===== src/rtl/serdes_pkg.sv =====
// Shared constants for the isolator control-bus serializer/deserializer.
package serdes_pkg;

  // Frame length used when the instantiator does not override it.
  localparam int WIDTH_DEFAULT = 8;

  // Bits of each control frame that carry information (dir/chan, hwflag, cs_n, hwcon).
  // The unused upper bits of a frame are left for the instantiator to ignore.
  localparam int ISO_CTRL_BITS = 4;

endpackage


===== src/rtl/strobe_edge_detect.sv =====
// Rising-edge detector for the parallel strobe (srclk), sampled on the serial clock.
// The history register resets high, so a strobe line that is already high when
// reset is released does not produce a spurious edge.
module strobe_edge_detect (
  input  logic i_clk,
  input  logic i_rst_n,
  input  logic i_sig,
  output logic o_rise
);

  logic r_sig_q;

  // Remember the strobe level from the previous serial clock edge.
  always_ff @(posedge i_clk or negedge i_rst_n) begin
    if (!i_rst_n) begin
      r_sig_q <= 1'b1;
    end else begin
      // NOTE: state is updated with non-blocking assignments so every register
      // samples the pre-edge values, independent of statement order.
      r_sig_q <= i_sig;
    end
  end

  // Combinational pulse: high during the cycle in which the strobe has just risen.
  assign o_rise = i_sig & ~r_sig_q;

endmodule


===== src/rtl/serializer_deserializer.sv =====
// Bidirectional shift-register link between FPGA-side parallel registers and the
// single-wire isolator channels. Behaves like a discrete '165 (TX) and '595 (RX),
// with the register strobe sampled on the serial clock.
module serializer_deserializer
  import serdes_pkg::*;
#(
  parameter int WIDTH          = WIDTH_DEFAULT,
  parameter bit LAUNCH_NEGEDGE = 1'b0
) (
  input  logic             clk_ser,
  input  logic             reset_n,
  input  logic             clk_par,
  input  logic [WIDTH-1:0] par_in,
  output logic             ser_out,
  input  logic             ser_in,
  output logic [WIDTH-1:0] par_out,
  output logic             strobe
);

  logic             w_strobe_c;
  logic [WIDTH-1:0] r_tx_sr;
  logic [WIDTH-1:0] r_rx_sr;
  logic [WIDTH-1:0] r_par_out;
  logic             r_strobe;
  logic [WIDTH-1:0] w_rx_next;

  strobe_edge_detect u_strobe_edge_detect (
    .i_clk   (clk_ser),
    .i_rst_n (reset_n),
    .i_sig   (clk_par),
    .o_rise  (w_strobe_c)
  );

  // The received word includes the bit sampled on the same edge as the strobe.
  assign w_rx_next = {r_rx_sr[WIDTH-2:0], ser_in};

  // TX shifter: a strobe loads the parallel word (load beats shift), otherwise shift MSB-first with zero fill.
  always_ff @(posedge clk_ser or negedge reset_n) begin
    if (!reset_n) begin
      r_tx_sr <= '0;
    end else if (w_strobe_c) begin
      r_tx_sr <= par_in;
    end else begin
      r_tx_sr <= {r_tx_sr[WIDTH-2:0], 1'b0};
    end
  end

  // RX shifter runs every cycle; the output word is latched on a strobe and held otherwise.
  always_ff @(posedge clk_ser or negedge reset_n) begin
    if (!reset_n) begin
      r_rx_sr   <= '0;
      r_par_out <= '0;
    end else begin
      r_rx_sr <= w_rx_next;
      if (w_strobe_c) begin
        r_par_out <= w_rx_next;
      end
    end
  end

  // Status-only strobe indication, one cycle after the detected edge.
  always_ff @(posedge clk_ser or negedge reset_n) begin
    if (!reset_n) begin
      r_strobe <= 1'b0;
    end else begin
      r_strobe <= w_strobe_c;
    end
  end

  generate
    if (LAUNCH_NEGEDGE) begin : g_launch_neg
      logic r_ser_neg;

      // Relaunch the TX bit half a period later for extra hold margin at the isolator.
      always_ff @(negedge clk_ser or negedge reset_n) begin
        if (!reset_n) begin
          r_ser_neg <= 1'b0;
        end else begin
          r_ser_neg <= r_tx_sr[WIDTH-1];
        end
      end

      assign ser_out = r_ser_neg;
    end else begin : g_launch_pos
      assign ser_out = r_tx_sr[WIDTH-1];
    end
  endgenerate

  assign par_out = r_par_out;
  assign strobe  = r_strobe;

endmodule


===== config.mk =====
export PLATFORM = asap7
export DESIGN_NAME = serializer_deserializer
export DESIGN_NICKNAME = d
export VERILOG_FILES = /design/src/rtl/serdes_pkg.sv /design/src/rtl/strobe_edge_detect.sv /design/src/rtl/serializer_deserializer.sv
export SDC_FILE = /design/constraint.sdc
export NUM_CORES = 1
export LEC_CHECK = 0
export BUFFER_PORTS_ARGS = -buffer_cell BUFx4_ASAP7_75t_R
export CAP_MARGIN = 30
export CORE_ASPECT_RATIO = 0.6
export CORE_MARGIN = 2
export CORE_UTILIZATION = 37
export CORNER = BC
export DETAILED_ROUTE_END_ITERATION = 10
export PLACE_DENSITY = 0.7
export SLEW_MARGIN = 5
export SYNTH_ARGS = -nofsm -noshare
export SYNTH_HDL_FRONTEND = slang
export SYNTH_SLANG_ARGS = --single-unit

===== constraint.sdc =====
# times in ps, capacitances in fF
create_clock -name clk_ser -period 335 [get_ports clk_ser]
set_input_delay 33.5 -clock clk_ser [delete_from_list [all_inputs] [get_ports clk_ser]]
set_output_delay 33.5 -clock clk_ser [all_outputs]
set_load 2 [all_outputs]

==> Word-level counts from Yosys, hierarchy flattened <==
Cells that the tools add are included.
{ "classes": {"add_sub_neg": 0, "mul": 0, "n_div": 0, "n_lt_le_gt_ge": 0, "n_eq_ne": 0, "n_shift": 0, "n_mux": 1, "bitwise": 2, "n_reduce_logical": 0} }
{ "op_table": {"columns": ["cell", "count"], "rows": [
  ["2-to-1 mux 8 bit", 1],
  ["AND 1 bit", 1],
  ["inverter 1 bit", 1]
]} }
{ "word_totals": {"register_bits": 25, "latchBits": 0, "ram_bits": 0, "romBits": 0, "inputBits": 12, "out_inout_bits": 10, "word_cells": 8, "mem_count": 0} }

==> Depth between registers and ports, before layout <==
Gate-level depths: netlist of run 1.
{ "logic_depth": {"word_depth": 3, "depth_mapped": 4, "mapped_depth_nobuf": 3} }

==> Hierarchy <==
From an unflattened synthesis of run 1, not the netlist that was laid out.
{ "hier_totals": {"cells_unflattened": 79, "hier_area_um2": 13.734} }
{ "modules_own_cells": {"columns": ["module", "n_inst", "cells_each", "area_per_inst_um2", "seq_area_each_um2"], "rows": [
  ["serializer_deserializer", 1, 76, 13.166, 9.098],
  ["strobe_edge_detect", 1, 3, 0.569, 0.379]
]} }

==> Least setup slack after synthesis of run 1 <==
Ideal clock, no wire load.
{ "synth_timing": {"kind": "reg-to-reg", "from": "reg u_strobe_edge_detect.r_sig_q", "to": "reg r_par_out[5] (netlist: par_out[5])", "setup_ps": 14.6, "arrival_time_ps": 113.7, "required_ps": 320.4, "path_slack_ps": 206.6, "stages_incl_launch_ff": 5, "n_path_buf": 2, "synth_period_minus_slack_ps": 128.4, "path_cell_list": "DFFASRHQNx1 NAND2x2 BUFx12f BUFx12f OA21x2"} }
{ "synth_via": {"elab_chain_len": 2} }
{ "synth_rtl": {"columns": ["item", "line_no", "text"], "rows": [
  ["start: declaration", "strobe_edge_detect.sv:11", "logic r_sig_q;"],
  ["start signal: assignment", "strobe_edge_detect.sv:20", "r_sig_q <= i_sig;"],
  ["inverter 1 bit", "strobe_edge_detect.sv:25", "assign o_rise = i_sig & ~r_sig_q;"],
  ["AND 1 bit", "strobe_edge_detect.sv:25", null],
  ["end signal: assignment", "serializer_deserializer.sv:56", "r_par_out <= w_rx_next;"],
  ["end: declaration", "serializer_deserializer.sv:23", "logic [WIDTH-1:0] r_par_out;"]
]} }
No other way between the ends.
A chain may end at the register's enable or synchronous reset.

==> Worst setup path after layout of run 1 <==
{ "layout_timing": {"from": "reg u_strobe_edge_detect.r_sig_q", "to": "reg r_tx_sr[6]"} }
{ "layout_via": {"elab_chain_len": 3} }
{ "layout_rtl": {"columns": ["item", "line_no", "text"], "rows": [
  ["inverter 1 bit", "strobe_edge_detect.sv:25", null],
  ["AND 1 bit", "strobe_edge_detect.sv:25", null],
  ["2-to-1 mux 8 bit", "serializer_deserializer.sv:41", "end else if (w_strobe_c) begin"],
  ["end signal: assignment", "serializer_deserializer.sv:42", "r_tx_sr <= par_in;"],
  ["end signal: assignment", "serializer_deserializer.sv:44", "r_tx_sr <= {r_tx_sr[WIDTH-2:0], 1'b0};"],
  ["end: declaration", "serializer_deserializer.sv:21", "logic [WIDTH-1:0] r_tx_sr;"]
]} }
No other way between the ends.

==> results of run 1 <==
[through the flow]
step / power (mW) / setup slack (ps) / hold WS [ps]
3_5_place_dp: 0.156 / 185 / 33.4
5_1_grt: 0.227 / 174 / 6.63
6_report: 0.219 / 178 / 9.05
2_1_floorplan: 0.139 / 207 / 7.71
3_3_place_gp: 0.155 / 188 / 32.9
4_1_cts: 0.221 / 181 / 8.78
[placed cells by master, fill, tap and decap left out]
master,synthesis,layout
BUFx4,0,21
BUFx2,0,6
AND3x1,3,3
INVx1,17,17
OA21x2,13,13
TIEHIx1,1,25
AO21x1,1,1
BUFx12,0,1
NAND2x1,13,13
NAND2x2,1,1
AOI21x1,1,1
DFFASRHQNx1,25,25
[cells by family after synthesis]
| kind of cell | count (synthesis) | share of synthesized area [%] |
|---|---|---|
| flip-flops | 25 | 67.9 |
| other | 1 | 0.313 |
| AND/OR/NAND/NOR | 17 | 11.1 |
| buffers and inverters | 20 | 9.72 |
| AO/OA/AOI/OAI | 15 | 11.0 |
[layout make-up]
| cell class | count | area (um2) |
|---|---|---|
| fillers | 187 | 17.7 |
| flip-flops and latches | 25 | 9.48 |
| multi-input cells | 32 | 3.08 |
| repair buffers | 24 | 2.36 |
| tie cells | 25 | 1.09 |
| well taps | 34 | 0.991 |
| inverters | 17 | 0.744 |
| clock buffers | 4 | 0.452 |
[worst min path at each step]
stage / from / slack [ps] / end / cells past startpoint
2_1_floorplan: reset_n / 8 / u_strobe_edge_detect.r_sig_q / 0
3_3_place_gp: r_rx_sr[1] / 33 / r_rx_sr[2] / 1
3_5_place_dp: r_rx_sr[0] / 33 / r_rx_sr[1] / 1
4_1_cts: par_in[0] / 9 / r_tx_sr[0] / 2
5_1_grt: par_in[0] / 7 / r_tx_sr[0] / 2
6_report: reset_n / 9 / par_out[4] / 2
[per-layer routing]
layer	vias up	wire, um	global-route usage [%]
M1	304	-	-
M2	438	91	6.14
M6	0	0	0
M4	8	31	2.73
M3	41	88	4.26
M5	0	5	0.517
M7	-	0	0
[critical path, cell delays in order (launching register included)]
cell,delay (ps)
DFFASRHQNx1,58
NAND2x2,51
OA21x2,29
[sequential cells by signal (all words and copies together) (netlist names)]
register	count
u_strobe_edge_detect.r_sig_q	1
strobe	1
r_rx_sr	7
r_tx_sr	8
par_out	8
[where the power goes]
| group | switching [mW] | internal [mW] | total [mW] |
|---|---|---|---|
| registers | 0.00574 | 0.103 | 0.109 |
| clock network | 0.0330 | 0.0325 | 0.0655 |
| logic | 0.0199 | 0.0244 | 0.0443 |
==> results.tsv, run 1 <==
stage	metric	value	unit
floorplan	Row Count	17	
timing	Slew @ Worst Pin	99.9	ps
layout	final cell count without fillers	161	
layout	area growth from synthesis to final layout	30.4	%
layout	share of post-route cells with drive strength above 1	33.1	%
floorplan	IO Count	22	
synth	register area share after synthesis	67.9	%
power_and_ir_drop	Power Density	12000	nW/um2
power_and_ir_drop	Leakage Power	7.70	nW
synth	Yosys top cell by area	DFFASRHQNx1	
place	Area after DPL	17.5	um2
route	initial DRC count	29	
place	dpl hpwl	164	um
place	routability cong.	0.517	
synth	Post-Syn Instances	78	
setup_path	CP endpoint kind	flip-flop	
synth	Seq cells post-synth	25	
synth	asr flop ratio synth	100	%
route	Vias/cell	4.91	
place	IO buf count	21	
route	DRT Pass-1 Iters	2	
cts	Post-CTS Setup Inserts	0	
setup_path	Reg-to-Reg End	r_tx_sr[6]	
cts	CTS buffer count	3	
route	WL per Instance	1.35	um
synth	leading cell types by count after synthesis	DFFASRHQNx1, INVx1, NAND2x1, OA21x2, AND3x1	
synth	Synthesis Warnings	1	
global_routing	vias in the first global route	748	
cts	Clk Latency, worst-skew pair	36	ps
worst_hold_path	HP Class	primary input to asynchronous set/reset pin	
timing	Max-slew headroom	68.8	%
run_status	status	finished clean	
setup_path	Setup CP Type	flip-flop to flip-flop	
run	max cap viols	0	
route	Final ANT Viol Nets	0	
power_and_ir_drop	Peak VDD IR	2680	uV
timing	final setup skew	3.51	ps
cts	CTS tree	done	
setup_path	Crit path required time	359	ps
global_routing	grt ovf	0	
synth	Post-Syn Area	14.0	um2
cts	hold_buf cts	3	
setup_path	crit path capture	r_tx_sr[6]	
floorplan	DIE AREA	104	um2
setup_path	Worst R2R Path Depth	2	
global_routing	first-pass GRT wire length	365	um
route	Vias	791	
layout	final net count	140	
timing	RSZ-0062 raised after global routing	false	
global_routing	Overall Global Routing Usage	2.73	%
timing	Achievable Freq	6.37	GHz
timing	shortest period the worst path allows	157	ps
timing	Final Hold Violating Endpoints	0	
synth	ranking of synthesized cells by area	DFFASRHQNx1, OA21x2, NAND2x1	
route	DRC	0	
floorplan	DIE HEIGHT	8.76	um
floorplan	die width	11.9	um
setup_path	worst reg-to-reg setup slack	178	ps
setup_path	CP startpoint	u_strobe_edge_detect.r_sig_q	
cts	clk root buf	BUFx2	
cts	clock transition at the registers of the reported paths	31	ps
synth	post-synthesis cell type count	11	
timing	Final Cycle Share	46.9	%
route	wirelength, routed	217	um
setup_path	Worst R2R Start	u_strobe_edge_detect.r_sig_q	
place	dpl cells	154	
synth	most frequent cell after synthesis	DFFASRHQNx1	
layout	ANT cells	0	
synth	ys flop type	DFFASRHQNx1	
setup_path	Arr. time, crit path	181	ps
layout	final core occ	50.6	%
cts	CTS-repair resized insts	0	
timing	Slew Viols, Final	0	
global_routing	pin count of the biggest net entering global routing	30	
synth	Post-Synthesis Mean Instance Area	0.179	um2
cts	clk sinks	25	
floorplan	Initial Utilization	38.8	%
floorplan	core area	35.9	um2
timing	Setup Viol. Count Final	0	
synth	share of the synthesized area in the top cell type	67.9	%
cts	Bufs on Longest Clock Path	2	
setup_path	CP max FO	29	
layout	post-route cell area	18.2	um2
setup_path	Startpoint Class	flip-flop	
timing	setup TNS	0	ps
cts	Clock H-tree levels	1	
No activity file was read; power rests on OpenSTA's default activity.
==> inputs of run 2 (changes only) <==
--- a/config.mk
+++ b/config.mk
@@ -12,7 +12,7 @@
 export CORE_UTILIZATION = 37
 export CORNER = BC
 export DETAILED_ROUTE_END_ITERATION = 10
-export PLACE_DENSITY = 0.7
+export PLACE_DENSITY = 0.72
 export SLEW_MARGIN = 5
 export SYNTH_ARGS = -nofsm -noshare
 export SYNTH_HDL_FRONTEND = slang
==> constraint.sdc (replaced) <==
# times in ps, capacitances in fF
create_clock -name clk_ser -period 130 [get_ports clk_ser]
set_input_delay 13 -clock clk_ser [delete_from_list [all_inputs] [get_ports clk_ser]]
set_output_delay 13 -clock clk_ser [all_outputs]
set_load 2 [all_outputs]
==> results.tsv, run 2 (synthesis results as in run 1) <==
stage	metric	value	unit
setup_path	Worst R2R Start	u_strobe_edge_detect.r_sig_q	
setup_path	Worst R2R Path Depth	3	
floorplan	DIE HEIGHT	8.76	um
route	wirelength, routed	239	um
route	Final ANT Viol Nets	0	
place	IO buf count	21	
cts	clk sinks	25	
cts	CTS buffer count	3	
global_routing	Overall Global Routing Usage	2.81	%
power_and_ir_drop	Power Density	27600	nW/um2
power_and_ir_drop	clock network fraction of total power	23.0	%
place	routability cong.	0.515	
place	dpl hpwl	172	um
setup_path	Startpoint Class	flip-flop	
setup_path	worst reg-to-reg setup slack	6	ps
setup_path	CP max FO	2	
floorplan	IO Count	22	
run	max cap viols	0	
setup_path	slowest stage cell, crit path	DFFASRHQNx1	
global_routing	vias in the first global route	788	
place	dpl ws	11.4	ps
global_routing	grt ovf	0	
floorplan	die width	11.9	um
layout	area growth from synthesis to final layout	41.6	%
power_and_ir_drop	Sw Share	28.5	%
cts	CTS tree	done	
timing	final setup skew	3.25	ps
setup_path	Setup CP Type	flip-flop to output port	
setup_path	Crit path required time	117	ps
layout	Storage cell area	9.48	um2
power_and_ir_drop	Tot Pwr	545	uW
power_and_ir_drop	Int Power	390	uW
run_status	status	finished clean	
timing	Final Hold Violating Endpoints	0	
worst_hold_path	min-delay src	ser_in	
cts	clk root buf	BUFx2	
timing	Slew Viols, Final	0	
floorplan	core area	35.9	um2
layout	ANT cells	0	
timing	Slew @ Worst Pin	84.2	ps
power_and_ir_drop	Peak VDD IR	8380	uV
layout	fill count	186	
timing	setup TNS	0	ps
route	DRC	0	
setup_path	Arr. time, crit path	111	ps
timing	RSZ-0062 raised after global routing	false	
timing	Min Hold Slack	3.15	ps
setup_path	max incr delay on CP	48	ps
power_and_ir_drop	Comb pwr share	25.8	%
route	WL per Instance	1.31	um
setup_path	crit-path cells	INVx1 -> BUFx4	
timing	slack of the critical path	5.52	ps
cts	Bufs on Longest Clock Path	2	
route	initial DRC count	30	
cts	Clk Latency, worst-skew pair	36	ps
worst_hold_path	worst hold path cell count	3	
layout	final net count	161	
setup_path	Reg-to-Reg End	r_tx_sr[5]	
power_and_ir_drop	Leakage Power	8.76	nW
power_and_ir_drop	net switching power	155	uW
worst_hold_path	worst hold path endpoint	r_rx_sr[0]	
cts	clock transition at the registers of the reported paths	29	ps
layout	final cell count without fillers	182	
floorplan	Row Count	17	
place	dpl cells	157	
worst_hold_path	HP Class	primary input to flip-flop	
timing	shortest period the worst path allows	124	ps
timing	Max-slew headroom	73.7	%
route	Vias/cell	4.89	
floorplan	Initial Utilization	38.8	%
cts	Clock H-tree levels	1	
layout	area of the multi-input gates	3.08	um2
floorplan	DIE AREA	104	um2
global_routing	pin count of the biggest net entering global routing	26	
timing	Achievable Freq	8.03	GHz
layout	share of post-route cells with drive strength above 1	42.6	%
cts	CTS-repair resized insts	0	
layout	commonest non-fill, non-tap cells in the layout	DFFASRHQNx1, TIEHIx1, BUFx4, BUFx2, INVx1	
timing	Final Cycle Share	95.8	%
setup_path	CP endpoint kind	output port	
route	Vias	890	
power_and_ir_drop	sequential power share	51.2	%
global_routing	first-pass GRT wire length	372	um
timing	Setup Viol. Count Final	0	
route	DRT Pass-1 Iters	3	
-- run 2: worst max-delay path: cells and delay by family, from the launching register on --
| family | cells | cell delay (ps) |
|---|---|---|
| flip-flops | 1 | 48 |
| buffers and inverters | 2 | 28 |
-- run 2: power groups by stage --
stage               sequential, mW  clock (mW)  combinational, mW
global route                 0.281       0.136              0.148
detailed placement           0.288           0              0.117
floorplan                    0.287           0             0.0718
finish                       0.279       0.125              0.141
global placement             0.288           0              0.116
CTS                          0.281       0.127              0.126
-- run 2: layer usage --
metal / track usage [%] / wire length, um
M7: 0 / 0
M6: 0 / 0
M5: 0.438 / 5
M4: 2.42 / 28
M3: 4.70 / 106
M2: 6.33 / 99
-- run 2: worst max path at each step --
stage / start / to / slack (ps) / depth (start not counted)
6_report: par_out[6] / par_out[6] / 6 / 2
5_1_grt: par_out[5] / par_out[5] / 0.4 / 2
4_1_cts: par_out[7] / par_out[7] / 3 / 2
3_5_place_dp: u_strobe_edge_detect.r_sig_q / r_tx_sr[6] / 11 / 4
3_3_place_gp: u_strobe_edge_detect.r_sig_q / par_out[3] / 13 / 4
2_1_floorplan: u_strobe_edge_detect.r_sig_q / par_out[5] / 2 / 4
-- run 2: final cells by class --
type                       instances  area share (%)
sequential                        25            48.0
timing repair buffer              45            20.7
multi-input combinational         32            15.6
tie                               25            5.54
tap                               34            5.02
inverter                          17            3.76
clock buffer                       4            1.48
-- run 2: timing repair --
action                     in CTS  in global routing
hold buffers                   14                  1
setup buffers                   0                  6
hold endpoints to repair       35                  1
setup endpoints to repair       0                  6
-- run 2: per-stage QoR --
step,area (um2),util (%)
after floorplan,15.0,-
after global placement,17.8,49.7
after detailed placement,17.8,49.7
after CTS,19.2,53.3
after global routing,19.8,55.0
final,19.8,55.0
==> inputs of run 3 (changes only) <==
==> constraint.sdc (replaced) <==
# times in ps, capacitances in fF
create_clock -name clk_ser -period 130 [get_ports clk_ser]
set_input_delay 6.5 -clock clk_ser [delete_from_list [all_inputs] [get_ports clk_ser]]
set_output_delay 6.5 -clock clk_ser [all_outputs]
set_load 2 [all_outputs]
==> results.tsv, run 3 (synthesis results as in run 1) <==
stage	metric	value	unit
place	IO buf count	21	
cts	hold_buf cts	24	
layout	share of post-route cells with drive strength above 1	43.7	%
power_and_ir_drop	Power Density	27100	nW/um2
layout	ANT cells	0	
route	M4 WL post-DR	24	um
cts	CTS-repair resized insts	0	
floorplan	DIE AREA	104	um2
place	dpl cells	157	
setup_path	CP max FO	21	
timing	Max-slew headroom	74.3	%
cts	Post-CTS Setup Inserts	0	
cts	clk root buf	BUFx2	
layout	commonest non-fill, non-tap cells in the layout	BUFx2, DFFASRHQNx1, TIEHIx1, BUFx4, INVx1	
power_and_ir_drop	Peak VDD IR	8420	uV
place	Area after DPL	17.8	um2
cts	Clock H-tree levels	1	
route	WL per Instance	1.30	um
layout	commonest non-fill, non-tap cell in the layout	BUFx2	
global_routing	pin count of the biggest net entering global routing	26	
cts	clk sinks	25	
layout	area growth from synthesis to final layout	42.5	%
layout	post-route cell area	19.9	um2
timing	shortest period the worst path allows	125	ps
route	WL M2	102	um
floorplan	Initial Utilization	38.8	%
layout	final net count	164	
cts	CTS tree	done	
timing	Min Hold Slack	3.83	ps
timing	Slew Viols, Final	0	
layout	final cell count without fillers	185	
place	dpl hpwl	172	um
global_routing	Overall Global Routing Usage	2.89	%
global_routing	first-pass GRT wire length	389	um
floorplan	DIE HEIGHT	8.76	um
floorplan	IO Count	22	
setup_path	CP endpoint kind	flip-flop	
timing	RSZ-0062 raised after global routing	false	
timing	Setup Viol. Count Final	0	
run_status	status	finished clean	
power_and_ir_drop	Tot Pwr	539	uW
run	max cap viols	0	
route	Vias	893	
cts	clock transition at the registers of the reported paths	30	ps
place	dpl ws	11.4	ps
setup_path	Startpoint Class	flip-flop	
timing	final setup skew	3.01	ps
power_and_ir_drop	Leakage Power	8.77	nW
route	Vias/cell	4.83	
route	initial DRC count	43	
timing	Slew @ Worst Pin	82.3	ps
route	wirelength, routed	240	um
cts	CTS buffer count	3	
timing	Final Hold Violating Endpoints	0	
global_routing	vias in the first global route	838	
timing	Final Cycle Share	95.8	%
route	Final ANT Viol Nets	0	
route	DRT Pass-1 Iters	3	
timing	Achievable Freq	8.03	GHz
worst_hold_path	HP Class	primary input to asynchronous set/reset pin	
timing	setup TNS	0	ps
floorplan	die width	11.9	um
setup_path	Setup CP Type	flip-flop to flip-flop	
layout	final core occ	55.3	%
setup_path	Crit path required time	154	ps
place	routability cong.	0.515	
cts	Bufs on Longest Clock Path	2	
route	DRC	0	
floorplan	core area	35.9	um2
cts	Clk Latency, worst-skew pair	36	ps
layout	fill count	195	
floorplan	Row Count	17	
route	routed wl M3	107	um
setup_path	Arr. time, crit path	149	ps
global_routing	grt ovf	0	
timing	slack of the critical path	5.43	ps
[run 3: metal layers]
metal	vias up	part of all wire (%)	global-route usage, %
M7	-	0	0
M3	38	45	4.97
M5	0	2.1	0.398
M1	351	-	-
M4	8	10	2.15
M2	496	43	6.71
M6	0	0	0
[run 3: report_power, final]
part | total (mW) | switching [mW] | internal [mW] | leakage [nW]
logic | 0.131 | 0.0556 | 0.0758 | 5.62
registers | 0.281 | 0.0147 | 0.266 | 2.98
clock network | 0.126 | 0.0847 | 0.0414 | 0.174
[run 3: layout make-up]
class                   instances  area (um2)  share of cell area, %
repair buffers                 48        4.21                   21.2
clock buffers                   4       0.292                   1.47
tie cells                      25        1.09                   5.50
multi-input cells              32        3.08                   15.5
well taps                      34       0.991                   4.99
inverters                      17       0.744                   3.74
flip-flops and latches         25        9.48                   47.7
[run 3: path summary, 6_finish.rpt]
check,startpoint,endpoint,slack [ps],depth (start not counted)
hold / removal,reset_n,strobe,4,3
hold reg to reg,r_rx_sr[1],r_rx_sr[2],29,1
max in group asynchronous,reset_n,u_strobe_edge_detect.r_sig_q,82,3
setup / recovery,u_strobe_edge_detect.r_sig_q,r_tx_sr[5],5,3
min in group clk_ser,par_in[0],r_tx_sr[0],6,4
setup reg to reg,u_strobe_edge_detect.r_sig_q,r_tx_sr[5],5,3
[run 3: worst max-delay path: stages (launching register included)]
cell,delay [ps]
DFFASRHQNx1,53
NAND2x2,15
BUFx6f,21
OA21x2,20
